**config.mk**
```make
export PLATFORM = ihp-sg13g2
export DESIGN_NAME = branch_outcome_retire_queue_flat
export DESIGN_NICKNAME = d
export VERILOG_FILES = /design/src/rtl/branch_outcome_retire_queue_if.sv /design/src/rtl/branch_outcome_retire_queue.sv /design/src/flat_wrapper.sv
export SDC_FILE = /design/constraint.sdc
export NUM_CORES = 1
export LEC_CHECK = 0
export BUFFER_PORTS_ARGS = -buffer_cell sg13g2_buf_1
export CAP_MARGIN = 25
export CORE_ASPECT_RATIO = 1.75
export CORE_MARGIN = 20
export CORE_UTILIZATION = 55
export CTS_CLUSTER_DIAMETER = 150
export CTS_CLUSTER_SIZE = 4
export DETAILED_ROUTE_END_ITERATION = 12
export MAX_ROUTING_LAYER = Metal4
export PLACE_DENSITY = 0.75
export SYNTH_ARGS = -nofsm -noshare
export SYNTH_HDL_FRONTEND = slang
export SYNTH_SLANG_ARGS = --single-unit
```
**constraint.sdc**
```tcl
create_clock -name clk -period 1.73 [get_ports clk]
set_input_delay 0.346 -clock clk [delete_from_list [all_inputs] [get_ports clk]]
set_output_delay 0.346 -clock clk [all_outputs]
set_load 0.02 [all_outputs]
```
**src/rtl/branch_outcome_retire_queue_if.sv**
```systemverilog
// Handshake bundle between branch predict/resolve logic and the outcome retire queue.
// The queue takes the slave side; the producer/consumer of branch outcomes takes master.
interface branch_outcome_retire_queue_if #(
  parameter int DEPTH     = 16,
  parameter int TAG_WIDTH = $clog2(DEPTH)
);
  logic                 alloc_valid;
  logic                 alloc_ready;
  logic [TAG_WIDTH-1:0] alloc_tag;
  logic                 resolve_valid;
  logic [TAG_WIDTH-1:0] resolve_tag;
  logic                 resolve_taken;
  logic                 flush;
  logic                 update_enable;
  logic                 new_branch_outcome;
  logic [TAG_WIDTH:0]   count;

  modport master (
    output alloc_valid, resolve_valid, resolve_tag, resolve_taken, flush,
    input  alloc_ready, alloc_tag, update_enable, new_branch_outcome, count
  );

  modport slave (
    input  alloc_valid, resolve_valid, resolve_tag, resolve_taken, flush,
    output alloc_ready, alloc_tag, update_enable, new_branch_outcome, count
  );
endinterface

```
**src/rtl/branch_outcome_retire_queue.sv**
```systemverilog
// In-order retire queue for resolved branch outcomes feeding the GHR update port.
// Optional flush support is compiled in with `define OUTCOME_QUEUE_FLUSH_EN.
module branch_outcome_retire_queue #(
  parameter int DEPTH     = 16,
  parameter int TAG_WIDTH = $clog2(DEPTH)
) (
  input  logic                          clk,
  input  logic                          rst,
  branch_outcome_retire_queue_if.slave  bus
);

  localparam logic [TAG_WIDTH:0] FULL_COUNT = (TAG_WIDTH+1)'(DEPTH);

  logic [DEPTH-1:0]     alloc_q, alloc_d;
  logic [DEPTH-1:0]     resolved_q, resolved_d;
  logic [DEPTH-1:0]     taken_q, taken_d;
  logic [TAG_WIDTH-1:0] head_q, head_d;
  logic [TAG_WIDTH-1:0] tail_q, tail_d;
  logic [TAG_WIDTH:0]   count_q, count_d;
  logic                 upd_q, upd_d;
  logic                 outcome_q, outcome_d;

  logic full;
  logic do_alloc;
  logic do_resolve;
  logic do_retire;

  assign full       = (count_q == FULL_COUNT);
  assign do_alloc   = bus.alloc_valid && !full;
  assign do_resolve = bus.resolve_valid && alloc_q[bus.resolve_tag] && !resolved_q[bus.resolve_tag];
  assign do_retire  = alloc_q[head_q] && resolved_q[head_q];

  always_comb begin
    alloc_d    = alloc_q;
    resolved_d = resolved_q;
    taken_d    = taken_q;
    head_d     = head_q;
    tail_d     = tail_q;
    count_d    = count_q;
    upd_d      = 1'b0;
    outcome_d  = outcome_q;

    if (do_resolve) begin
      resolved_d[bus.resolve_tag] = 1'b1;
      taken_d[bus.resolve_tag]    = bus.resolve_taken;
    end

    // Retire decision uses registered state only, so a same-cycle resolve of the head waits one edge.
    if (do_retire) begin
      alloc_d[head_q] = 1'b0;
      head_d          = head_q + 1'b1;
      upd_d           = 1'b1;
      outcome_d       = taken_q[head_q];
    end

    // tail never equals head here: allocation is blocked when full and retire needs a non-empty queue.
    if (do_alloc) begin
      alloc_d[tail_q]    = 1'b1;
      resolved_d[tail_q] = 1'b0;
      tail_d             = tail_q + 1'b1;
    end

    case ({do_alloc, do_retire})
      2'b10:   count_d = count_q + 1'b1;
      2'b01:   count_d = count_q - 1'b1;
      default: count_d = count_q;
    endcase

`ifdef OUTCOME_QUEUE_FLUSH_EN
    if (bus.flush) begin
      alloc_d    = '0;
      resolved_d = '0;
      head_d     = '0;
      tail_d     = '0;
      count_d    = '0;
      upd_d      = 1'b0;
      outcome_d  = outcome_q;
    end
`endif
  end

  always_ff @(posedge clk) begin
    if (rst) begin
      alloc_q    <= '0;
      resolved_q <= '0;
      taken_q    <= '0;
      head_q     <= '0;
      tail_q     <= '0;
      count_q    <= '0;
      upd_q      <= 1'b0;
      outcome_q  <= 1'b0;
    end else begin
      alloc_q    <= alloc_d;
      resolved_q <= resolved_d;
      taken_q    <= taken_d;
      head_q     <= head_d;
      tail_q     <= tail_d;
      count_q    <= count_d;
      upd_q      <= upd_d;
      outcome_q  <= outcome_d;
    end
  end

  assign bus.alloc_ready        = !full;
  assign bus.alloc_tag          = tail_q;
  assign bus.count              = count_q;
  assign bus.update_enable      = upd_q;
  assign bus.new_branch_outcome = outcome_q;

endmodule

```
**src/flat_wrapper.sv**
```systemverilog
// flat-port wrapper written by rule: the top's interface ports become plain ports
module branch_outcome_retire_queue_flat 
#(
  parameter int DEPTH     = 16,
  parameter int TAG_WIDTH = $clog2(DEPTH)
)
  (clk, rst, bus_alloc_valid, bus_resolve_valid, bus_resolve_tag, bus_resolve_taken, bus_flush, bus_alloc_ready, bus_alloc_tag, bus_update_enable, bus_new_branch_outcome, bus_count);
  branch_outcome_retire_queue_if #(.DEPTH(DEPTH), .TAG_WIDTH(TAG_WIDTH)) bus_i ();
  input  logic clk;
  input  logic rst;
  input wire logic [$bits(bus_i.alloc_valid)-1:0] bus_alloc_valid;
  input wire logic [$bits(bus_i.resolve_valid)-1:0] bus_resolve_valid;
  input wire logic [$bits(bus_i.resolve_tag)-1:0] bus_resolve_tag;
  input wire logic [$bits(bus_i.resolve_taken)-1:0] bus_resolve_taken;
  input wire logic [$bits(bus_i.flush)-1:0] bus_flush;
  output wire logic [$bits(bus_i.alloc_ready)-1:0] bus_alloc_ready;
  output wire logic [$bits(bus_i.alloc_tag)-1:0] bus_alloc_tag;
  output wire logic [$bits(bus_i.update_enable)-1:0] bus_update_enable;
  output wire logic [$bits(bus_i.new_branch_outcome)-1:0] bus_new_branch_outcome;
  output wire logic [$bits(bus_i.count)-1:0] bus_count;
  assign bus_i.alloc_valid = bus_alloc_valid;
  assign bus_i.resolve_valid = bus_resolve_valid;
  assign bus_i.resolve_tag = bus_resolve_tag;
  assign bus_i.resolve_taken = bus_resolve_taken;
  assign bus_i.flush = bus_flush;
  assign bus_alloc_ready = bus_i.alloc_ready;
  assign bus_alloc_tag = bus_i.alloc_tag;
  assign bus_update_enable = bus_i.update_enable;
  assign bus_new_branch_outcome = bus_i.new_branch_outcome;
  assign bus_count = bus_i.count;
  branch_outcome_retire_queue #(.DEPTH(DEPTH), .TAG_WIDTH(TAG_WIDTH)) u_core (.clk(clk), .rst(rst), .bus(bus_i));
endmodule
```
# Word level (Yosys, flattened, before mapping)
# Cells that the tools add are included.
# Widths: inputs -> output; s select.
word_totals:
  out_inout_bits: 12
  inputBits: 10
  register_bits: 63
  word_cells: 60
classes:
  n_lt_le_gt_ge: 6
  n_reduce_logical: 10
  add_sub_neg: 4
  bitwise: 6
  n_eq_ne: 3
  muxes: 23
op_table:
  columns: ["op", "n"]
  rows:
  - ["$mux 16", 4]
  - ["$and 16x16->16", 2]
  - ["$not 16->16", 2]
  - ["$or 16x16->16", 2]
  - ["$bmux 1 s4", 5]
  - ["$bwmux 16", 1]
  - ["$lt 4x5->1 const B", 3]
  - ["$demux 1 s4", 3]
  - ["$ge 4x1->1 const B", 3]
  - ["$pmux 5 s2", 1]
  - ["$mux 1", 9]
  - ["$add 4x1->4 const B", 2]
  - ["$logic_and 1x1->1", 7]
  - ["$add 5x1->5 const B", 1]
  - ["$eq 5x5->1 const B", 1]
  - ["$sub 5x1->5 const B", 1]
  - ["$eq 2x1->1 const B", 1]
  - ["$eq 2x2->1 const B", 1]
  - ["$logic_not 1->1", 2]
  - ["$reduce_bool 2->1", 1]

# Logic depth before layout (Yosys ltp)
# Gate-level depths: netlist of run 1.
logic_depth:
  depth_word: 9
  mapped_depth: 9
  depth_no_buf: 5

# Worst setup path after synthesis of run 1
# No wires, ideal clock.
synth_path:
  kind: "flip-flop to flip-flop"
  start: "reg u_core.head_q[0]"
  end: "reg u_core.count_q[3], in the netlist u_core.bus.count[3]"
  arrival_ps: 1177
  t_required_ps: 1608
  synth_period_minus_slack_ps: 1299
  setup_ps: 122
  stages_incl_launch_ff: 9
  path_buffers: 3
  path_slack_ps: 431
  path_cell_list: "dfrbpq_1 -> buf_16 -> mux4_1 -> a22oi_1 -> a22oi_1 -> buf_4 -> buf_16 -> mux2_1 -> mux2_1"
synth_between:
  elab_chain_len: 5
  elab_cells_between_ends: 9
  cone_classes: "eq/ne (2); mux (5); reduce/logical (2)"
synth_lines:
  columns: ["item", "line_no", "rtl"]
  rows:
  - ["start, declared", "branch_outcome_retire_queue.sv:17", "logic [TAG_WIDTH-1:0] head_q, head_d;"]
  - ["start signal, assigned", "branch_outcome_retire_queue.sv:87", "head_q <= '0;"]
  - ["start signal, assigned", "branch_outcome_retire_queue.sv:96", "head_q <= head_d;"]
  - ["$bmux 1 s4", "branch_outcome_retire_queue.sv:31", "assign do_retire = alloc_q[head_q] && resolved_q[head_q];"]
  - ["$mux 1 (implied by the code)", "branch_outcome_retire_queue.sv:31", null]
  - ["$logic_and 1x1->1 *", "branch_outcome_retire_queue.sv:31", null]
  - ["$eq 2x1->1 / $eq 2x2->1 (equally long branches)", "branch_outcome_retire_queue.sv:63", "case ({do_alloc, do_retire})"]
  - ["$pmux 5 s2 / $reduce_bool 2->1 (equally long branches)", null, null]
  - ["end signal, assigned", "branch_outcome_retire_queue.sv:98", "count_q <= count_d;"]
  - ["end, declared", "branch_outcome_retire_queue.sv:19", "logic [TAG_WIDTH:0] count_q, count_d;"]
# Mark *: on every way between the ends. The rest lies on a longest branch, timed or not. The select of a mux whose other input is x is not followed.
# A chain may end at the register's enable or synchronous reset.

# Final worst setup path of run 1
layout_path:
  start: "reg u_core.head_q[0]"
  end: "reg u_core.alloc_q[0]"
layout_between:
  elab_chain_len: 9
  elab_cells_between_ends: 15
  cone_classes: "order compare (2); mux (8); bitwise (3); reduce/logical (2)"
layout_lines:
  columns: ["item", "line_no", "rtl"]
  rows:
  - ["$lt 4x5->1 (implied by the code) / $ge 4x1->1 (equally long branches)", "branch_outcome_retire_queue.sv:50", "alloc_d[head_q] = 1'b0;"]
  - ["$logic_and 1x1->1 (implied by the code)", "branch_outcome_retire_queue.sv:50", null]
  - ["$mux 1 (implied by the code)", "branch_outcome_retire_queue.sv:50", null]
  - ["$demux 1 s4", "branch_outcome_retire_queue.sv:50", null]
  - ["$not 16->16 (no line)", null, null]
  - ["$and 16x16->16 (no line)", null, null]
  - ["$mux 16 *", "branch_outcome_retire_queue.sv:49", "if (do_retire) begin"]
  - ["$or 16x16->16 (no line)", null, null]
  - ["$mux 16 *", "branch_outcome_retire_queue.sv:57", "if (do_alloc) begin"]
  - ["end signal, assigned", "branch_outcome_retire_queue.sv:93", "alloc_q <= alloc_d;"]
  - ["end, declared", "branch_outcome_retire_queue.sv:14", "logic [DEPTH-1:0] alloc_q, alloc_d;"]
# Marked as above.

==> results.yml, run 1 <==
clocking:
  cts.htree.levels: 4
  clock_path_buffers: 2
  cts_made_buffers: 17
  postCtsSetupBuffers: 0
  path_clk_slew_ns: 0.03
  cts_sinks: 63
  cts_hold_buf: 0
  clkLatencyLatePin_ns: 0.30
  cts_tree: "built"
  cts_resized: 0
  cts_root_buf: "buf_8"
layout:
  fin_nets: 517
  finish.utilization: 0.6707
  drive_gt1_frac: 0.05138
  area_growth_pct: 18.43
  final_cells: 506
  diodes: 0
  final_cell_area_sq_um: 8092
hold_path:
  hold_path.class: "reg2reg"
  min_delay_path_depth: 2
  hp-start: "u_core.taken_q[6]$_SDFFE_PP0P_"
  hold_end: "u_core.taken_q[6]$_SDFFE_PP0P_"
critical_path:
  critical_path.max_stage_delay_ns: 0.28
  rrSetupSlack_ns: 0.11
  slowest_stage: "mux4_1"
  crit_path_max_fanout: 8
  crit_type: "reg2reg"
  reg2reg_depth: 8
  cp_top_family: "compound AO/OA/AOI/OAI gates"
  cp-start-kind: "flip-flop"
  cp.arrival_ns: 1.78
  reg2reg_from: "u_core.head_q[0]$_SDFFE_PP0P_"
  path_cells: "buf_2 > mux4_1 > a22oi_1 > a22oi_1 > buf_4 > buf_1 > a21o_1 > a21oi_1"
  cp_common_cell: "a22oi_1"
  cp_num_buf_inv: 3
  critPathCaptureType: "flip-flop"
  r2r_end: "u_core.alloc_q[0]$_SDFF_PP0_"
  cp.required_ns: 1.90
sta:
  slew_headroom: 0.8811
  slew_viol_final: 0
  hold_viol: 0
  setup_tns_ns: 0
  fin_crit_sh: 0.9338
  tightest_slew_ns: 0.2983
  drv_fanout: 1
  finalSetupViolations: 0
  rsz0062_at_grt: "no"
  fmax_mhz: 619.0
  fin_skew_ns: 0.007923
  finalCriticalPeriod_ns: 1.615
placed_design:
  portBuffers: 20
  placed_area_sq_um: 7337
  gp_congestion: 0.5906
  dp_cells: 488
  dp_hpwl_mm: 9.600
job:
  drv_cap: 0
global_route:
  grtUsageTotal: 0.1078
  grt_start_max_net_pins: 17
  grt_pass1_wl_mm: 19.85
  antenna_found_initial: 0
  grt_pass1_vias: 2997
  grt_remaining_overflow: 0
pwr:
  vdd_drop_max_mv: 4.063
  p_per_area_nw_per_um2: 501.6
  cellLeakagePower_uw: 0.2899
  p_total_uw: 4059
route:
  vias: 3111
  drtIter0Drc: 332
  viasPerCell: 6.148
  wl_mm: 12.30
  drt-pass1-iter-count: 4
  wl_per_cell_um: 24.31
  drc: 0
  antenna_left: 0
floorplan:
  std_cell_rows: 38
  dieArea_sq_um: 23290
  die_width_um: 124.3
  io_pins: 22
  die_h_um: 187.5
  taps: 0
  core_area_sq_um: 12070
  start_util: 0.5663
synthesis:
  synth_cell_types: 34
  syn-instance-count: 399
  netlist_top_cells_area: "dfrbpq_1, mux4_1, a21oi_1"
  synth_largest_area_cell: "dfrbpq_1"
  synth_top_area_frac: 0.4517
  ys_seq_elements: 63
  ys.flop_type: "dfrbpq_1"
  ys_seq_area_frac: 0.4517
  synth_area_sq_um: 6833
  ys_warn_count: 1
  avgSynthCellArea_sq_um: 17.13
status:
  failed_checks: "max-fanout violations"
  status: "complete, but fails checks"
## power breakdown
group	internal [uW]	switching (uW)	total, uW
combinational	51.6	102	153
clock	1380	520	1900
sequential	1990	10.0	2000
## cells in the final DEF (no fill, tap or decap)
master	synthesis	final
nor2b_2	2	2
a21oi_1	31	31
buf_1	19	53
nand3b_1	5	5
nor2_1	15	15
nand2b_1	17	17
a22oi_1	9	9
nand2_1	24	24
nor4_1	8	8
mux2_1	13	13
dfrbpq_1	63	63
inv_1	32	33
nand4_1	9	9
a221oi_1	7	7
xnor2_1	6	6
buf_16	2	16
buf_8	4	3
xor2_1	2	2
nor2_2	1	1
or4_1	3	3
and4_1	2	2
nor3_1	2	2
and3_1	1	1
mux4_1	13	13
or2_1	9	9
nand3_1	6	6
a21o_1	18	18
buf_2	1	3
or3_1	3	3
nor2b_1	21	21
o21ai_1	14	14
tiehi	1	63
buf_4	6	1
and2_1	30	30
## flip-flops by register name, summed over array words and instances (netlist names)
name                           cells
u_core.alloc_q                    16
u_core.bus.alloc_tag               4
u_core.bus.count                   5
u_core.bus.new_branch_outcome      1
u_core.bus.update_enable           1
u_core.head_q                      4
u_core.resolved_q                 16
u_core.taken_q                    16
## metrics by stage
| stage | setup slack, ns | hold WS (ns) |
|---|---|---|
| finish | 0.1146 | 0.3037 |
| global route | 0.03593 | 0.3156 |
| CTS | 0.1322 | 0.3047 |
| detailed placement | 0.1339 | 0.2975 |
| global placement | 0.1757 | 0.2894 |
| floorplan | 0.4310 | 0.2826 |
## Yosys cell counts (2+ instances only)
library cell and number:
nand4_1 9, nand3_1 6, xor2_1 2, xnor2_1 6
o21ai_1 14, nand3b_1 5, nand2_1 24, buf_1 19
nand2b_1 17, or3_1 3, a221oi_1 7, nor2b_1 21
buf_16 2, mux4_1 13, and4_1 2, a22oi_1 9
dfrbpq_1 63, a21oi_1 31, nor2_1 15, or2_1 9
nor4_1 8, inv_1 32, a21o_1 18, nor2b_2 2
and2_1 30, buf_4 6, nor3_1 2, buf_8 4
or4_1 3, mux2_1 13
## cell type report
class / count / area (sq um)
clock buffer: 17 / 749.3
clock inverter: 1 / 5.443
fill: 604 / 3974
inverter: 32 / 174.2
multi-input combinational: 271 / 3146
sequential: 63 / 3086
tie: 63 / 457.2
timing repair buffer: 59 / 473.6
## per-layer routing
metal / GRT usage / routed length (um)
Metal5: - / 0
Metal3: 0.09352 / 4339
Metal2: 0.2329 / 6992
Metal4: 0.001386 / 969
## cells by family (layout without fill, tap and decap cells)
logic type / Yosys count / after routing / synth area share
AOI/OAI and AO/OA: 79 / 79 / 0.1224
xor gates and xnor gates: 8 / 8 / 0.01700
buffers and inverters: 64 / 109 / 0.08683
DFF: 63 / 63 / 0.4517
muxes: 26 / 26 / 0.1070
other: 1 / 63 / 0.001062
and+or+nand+nor: 158 / 158 / 0.2140
## how the worst max path moves through the flow
stage,start,endpoint,cells after the start
2_1_floorplan,u_core.head_q[0]$_SDFFE_PP0P_,u_core.bus.count[3]$_SDFFE_PP0P_,8
3_3_place_gp,u_core.head_q[0]$_SDFFE_PP0P_,u_core.alloc_q[0]$_SDFF_PP0_,8
3_5_place_dp,u_core.head_q[0]$_SDFFE_PP0P_,u_core.alloc_q[0]$_SDFF_PP0_,8
4_1_cts,u_core.head_q[1]$_SDFFE_PP0P_,u_core.alloc_q[0]$_SDFF_PP0_,9
5_1_grt,u_core.head_q[1]$_SDFFE_PP0P_,u_core.alloc_q[1]$_SDFF_PP0_,9
6_report,u_core.head_q[0]$_SDFFE_PP0P_,u_core.alloc_q[0]$_SDFF_PP0_,8
## worst min-delay path, stage by stage, from the launching register on
cell	delay (ns)
dfrbpq_1	0.17
nand2b_1	0.04
a21oi_1	0.05
Power figures use the tool's default switching activity.
==> run 2: changes to the inputs <==
--- a/constraint.sdc
+++ b/constraint.sdc
@@ -3,2 +3,2 @@
 set_output_delay 0.346 -clock clk [all_outputs]
-set_load 0.02 [all_outputs]
+set_load 0.1 [all_outputs]
==> results.yml, run 2 (synthesis results as in run 1) <==
layout:
  diodes: 0
  fill_cells: 621
  fin_nets: 518
  drive_gt1_frac: 0.05325
  final_cell_area_sq_um: 8078
  final_cell_mix: "dfrbpq_1, tiehi, buf_1"
  multiInputGateArea_sq_um: 3146
  top_regs: "u_core.alloc_q: 16 flops, u_core.resolved_q: 16 flops, u_core.taken_q: 16 flops"
  final_cells: 507
  area_growth_pct: 18.22
  regArea_sq_um: 3086
pwr:
  p_per_area_nw_per_um2: 504.8
  vdd_drop_max_mv: 5.690
  p_total_uw: 4078
  cellLeakagePower_uw: 0.2884
route:
  drc: 0
  antenna_left: 0
  wl_mm: 12.22
  vias: 3055
  drt-pass1-iter-count: 4
  viasPerCell: 6.026
  wl_per_cell_um: 24.10
  drtIter0Drc: 196
sta:
  slew_headroom: 0.8235
  hold_viol: 0
  tightest_slew_ns: 0.4426
  fmax_mhz: 633.3
  finalSetupViolations: 0
  fin_skew_ns: 0.006489
  setup_tns_ns: 0
  fin_crit_sh: 0.9127
  drv_fanout: 1
  rsz0062_at_grt: "no"
  finalCriticalPeriod_ns: 1.579
  slew_viol_final: 0
clocking:
  cts_sinks: 63
  clkLatencyLatePin_ns: 0.29
  cts.htree.levels: 4
  path_clk_slew_ns: 0.03
  cts_root_buf: "buf_8"
  cts_hold_buf: 0
  cts_resized: 0
  clock_path_buffers: 2
  postCtsSetupBuffers: 0
  cts_tree: "built"
  cts_made_buffers: 17
placed_design:
  dp_hpwl_mm: 9.594
  gp_congestion: 0.5939
  portBuffers: 20
  placed_area_sq_um: 7323
  dp_cells: 489
global_route:
  grt_pass1_vias: 3065
  grt_pass1_wl_mm: 19.78
  antenna_found_initial: 0
  grt_start_max_net_pins: 17
  grtUsageTotal: 0.1061
  grt_remaining_overflow: 0
critical_path:
  critPathCaptureType: "flip-flop"
  critical_path.max_stage_delay_ns: 0.28
  cp-start-kind: "flip-flop"
  path_cells: "buf_2 > mux4_1 > a22oi_1 > a22oi_1 > buf_4 > buf_1 > a21o_1 > a21oi_1"
  reg2reg_from: "u_core.head_q[0]$_SDFFE_PP0P_"
  crit_type: "reg2reg"
  cp.required_ns: 1.89
  slowest_stage: "mux4_1"
  cp-startpoint: "u_core.head_q[0]$_SDFFE_PP0P_"
  cp_common_cell: "a22oi_1"
  crit_path_max_fanout: 8
  cp.arrival_ns: 1.74
floorplan:
  die_width_um: 124.3
  die_h_um: 187.5
  taps: 0
  std_cell_rows: 38
  start_util: 0.5663
  dieArea_sq_um: 23290
  core_area_sq_um: 12070
  io_pins: 22
job:
  drv_cap: 0
status:
  failed_checks: "max-fanout violations"
  status: "complete, but fails checks"
hold_path:
  hp-start: "rst"
  hold_path.class: "in2reg"
run 2: cell count changes in the layout (fill, tap and decap cells not counted):
| cell | change |
|---|---|
| buf_4 | +1 |
| buf_2 | +2 |
| buf_8 | -2 |
run 2: where the power goes:
part | internal [uW] | switching, uW
Clock | 1380 | 514
Combinational | 50.7 | 128
Sequential | 1990 | 9.04
Total | 3430 | 652
run 2: cell type report:
type                       instances  share of cell area
multi-input combinational        271              0.3895
sequential                        63              0.3821
clock buffer                      17             0.09277
timing repair buffer              60             0.05683
tie                               63             0.05660
inverter                          32             0.02156
clock inverter                     1           0.0006739
run 2: through the flow:
stage,hold WS [ns],utilization,setup slack [ns]
CTS,0.2544,0.6695,0.1665
detailed placement,0.2948,0.6069,0.1723
finish,0.2678,0.6695,0.1511
global placement,0.2910,0.6069,0.2271
floorplan,0.2826,-,0.1130
global route,0.2812,0.6695,0.06013
run 2: routing by layer:
metal	track usage	wire length [um]
Metal5	-	0
Metal4	0.0005941	385
Metal3	0.1023	4406
Metal2	0.2166	7429
run 2: worst max-delay path, delay by kind of cell (launching register included):
family                 cells  cell delay, ns
buffers and inverters      3            0.47
flip-flops                 1            0.20
AO/OA/AOI/OAI              4            0.50
multiplexers               1            0.28
run 2: final timing paths:
check | endpoint | slack [ns] | depth (start not counted)
worst min register to register | u_core.bus.new_branch_outcome$_SDFFE_PP0P_ | 0.30 | 2
worst max register to register | u_core.alloc_q[5]$_SDFF_PP0_ | 0.15 | 8
worst max-delay path | u_core.alloc_q[5]$_SDFF_PP0_ | 0.15 | 8
worst min-delay path | u_core.alloc_q[2]$_SDFF_PP0_ | 0.27 | 2
==> run 3: changes to the inputs <==
Settings changed: REMOVE_ABC_BUFFERS set to 1.
==> results.yml, run 3 (synthesis results as in run 1) <==
clocking:
  cts_root_buf: "buf_8"
  clkLatencyLatePin_ns: 0.29
  cts_resized: 0
  cts_tree: "built"
  path_clk_slew_ns: 0.03
  cts.htree.levels: 4
  cts_made_buffers: 17
  clock_path_buffers: 2
  cts_sinks: 63
route:
  wl_metal3_mm: 4.479
  metal2Wirelength_mm: 7.041
  wl_mm: 12.22
  vias: 3020
  wl_metal4_um: 694
  drt-pass1-iter-count: 4
  drc: 0
  antenna_left: 0
  wl_per_cell_um: 24.19
  drtIter0Drc: 136
  viasPerCell: 5.980
global_route:
  grt_pass1_vias: 2973
  grt_remaining_overflow: 0
  grt_start_max_net_pins: 17
  grt_pass1_wl_mm: 19.38
  grtUsageTotal: 0.1055
  antenna_found_initial: 0
layout:
  final_cells: 505
  top_regs: "u_core.alloc_q: 16 flops, u_core.resolved_q: 16 flops, u_core.taken_q: 16 flops"
  drive_gt1_frac: 0.05149
  diodes: 0
  final_cell_mix: "dfrbpq_1, tiehi, buf_1"
  fin_nets: 516
  final_cell_area_sq_um: 8070
  area_growth_pct: 18.11
critical_path:
  crit_type: "reg2reg"
  cp.arrival_ns: 1.75
  reg2reg_from: "u_core.head_q[1]$_SDFFE_PP0P_"
  cp.required_ns: 1.89
  crit_path_max_fanout: 8
  cp-start-kind: "flip-flop"
  critPathCaptureType: "flip-flop"
  cp-startpoint: "u_core.head_q[1]$_SDFFE_PP0P_"
floorplan:
  die_h_um: 187.5
  start_util: 0.5663
  die_width_um: 124.3
  core_area_sq_um: 12070
  io_pins: 22
  taps: 0
  std_cell_rows: 38
  dieArea_sq_um: 23290
hold_path:
  hold_path.class: "reg2reg"
  hp-start: "u_core.bus.new_branch_outcome$_SDFFE_PP0P_"
placed_design:
  dp_cells: 486
  placed_area_sq_um: 7308
  gp_congestion: 0.6165
  portBuffers: 20
  dp_hpwl_mm: 9.545
sta:
  slew_viol_final: 0
  drv_fanout: 1
  fmax_mhz: 628.3
  finalCriticalPeriod_ns: 1.592
  tightest_slew_ns: 0.4435
  finalSetupViolations: 0
  slew_headroom: 0.8231
  setup_tns_ns: 0
  holdWs_ns: 0.3018
  fin_crit_sh: 0.9201
  rsz0062_at_grt: "no"
  hold_viol: 0
  fin_skew_ns: 0.005701
status:
  status: "complete, but fails checks"
  failed_checks: "max-fanout violations"
job:
  drv_cap: 0
pwr:
  p_total_uw: 4088
  cellLeakagePower_uw: 0.2921
  p_per_area_nw_per_um2: 506.5
  vdd_drop_max_mv: 5.595
==> run 3: changes by cell type in the layout (fill, tap and decap cells not counted), sizes merged <==
cell  delta
buf      -2
==> run 3: path summary, 6_finish.rpt <==
check | end | depth (start not counted) | slack (ns)
max | u_core.alloc_q[1]$_SDFF_PP0_ | 8 | 0.14
min | u_core.bus.new_branch_outcome$_SDFFE_PP0P_ | 2 | 0.30
max reg2reg | u_core.alloc_q[1]$_SDFF_PP0_ | 8 | 0.14
min reg2reg | u_core.bus.new_branch_outcome$_SDFFE_PP0P_ | 2 | 0.30
==> run 3: where the power goes <==
| part | switching [uW] | internal (uW) | total [uW] |
|---|---|---|---|
| logic | 128 | 49.8 | 177 |
| registers | 9.47 | 1990 | 2000 |
| clock network | 526 | 1380 | 1910 |
==> run 3: repair_timing <==
| item | in CTS | in global routing |
|---|---|---|
| endpoints found under the setup margin | 0 | 2 |
| setup buffers | 0 | 1 |
| hold buffers | 0 | 0 |
==> run 3: layout make-up <==
cell class              instances  area (sq um)
fillers                       599          3995
multi-input cells             271          3146
flip-flops and latches         63          3086
clock buffers                  17         749.3
tie cells                      63         457.2
repair buffers                 58         451.8
inverters                      32         174.2
clock inverters                 1         5.443
==> run 3: routing by layer <==
metal,up-vias,share of wire,global-route usage
Metal3,97,0.37,0.09578
Metal4,0,0.057,0.006139
Metal2,1330,0.58,0.2176
Metal5,-,0,-
Metal1,1593,-,-
==> run 3: critical path, stage by stage (launching register included) <==
cell and delay, ns:
dfrbpq_1 0.29, buf_8 0.15, mux4_1 0.22, a22oi_1 0.18, a22oi_1 0.14, buf_4 0.14, buf_1 0.13, a21o_1 0.13
a21oi_1 0.09
==> run 3: stage by stage <==
step / utilization / setup WS (ns)
floorplan: - / -0.1648
global placement: 0.6057 / 0.1861
detailed placement: 0.6057 / 0.1252
CTS: 0.6683 / 0.08092
global route: 0.6689 / 0.06457
finish: 0.6689 / 0.1383
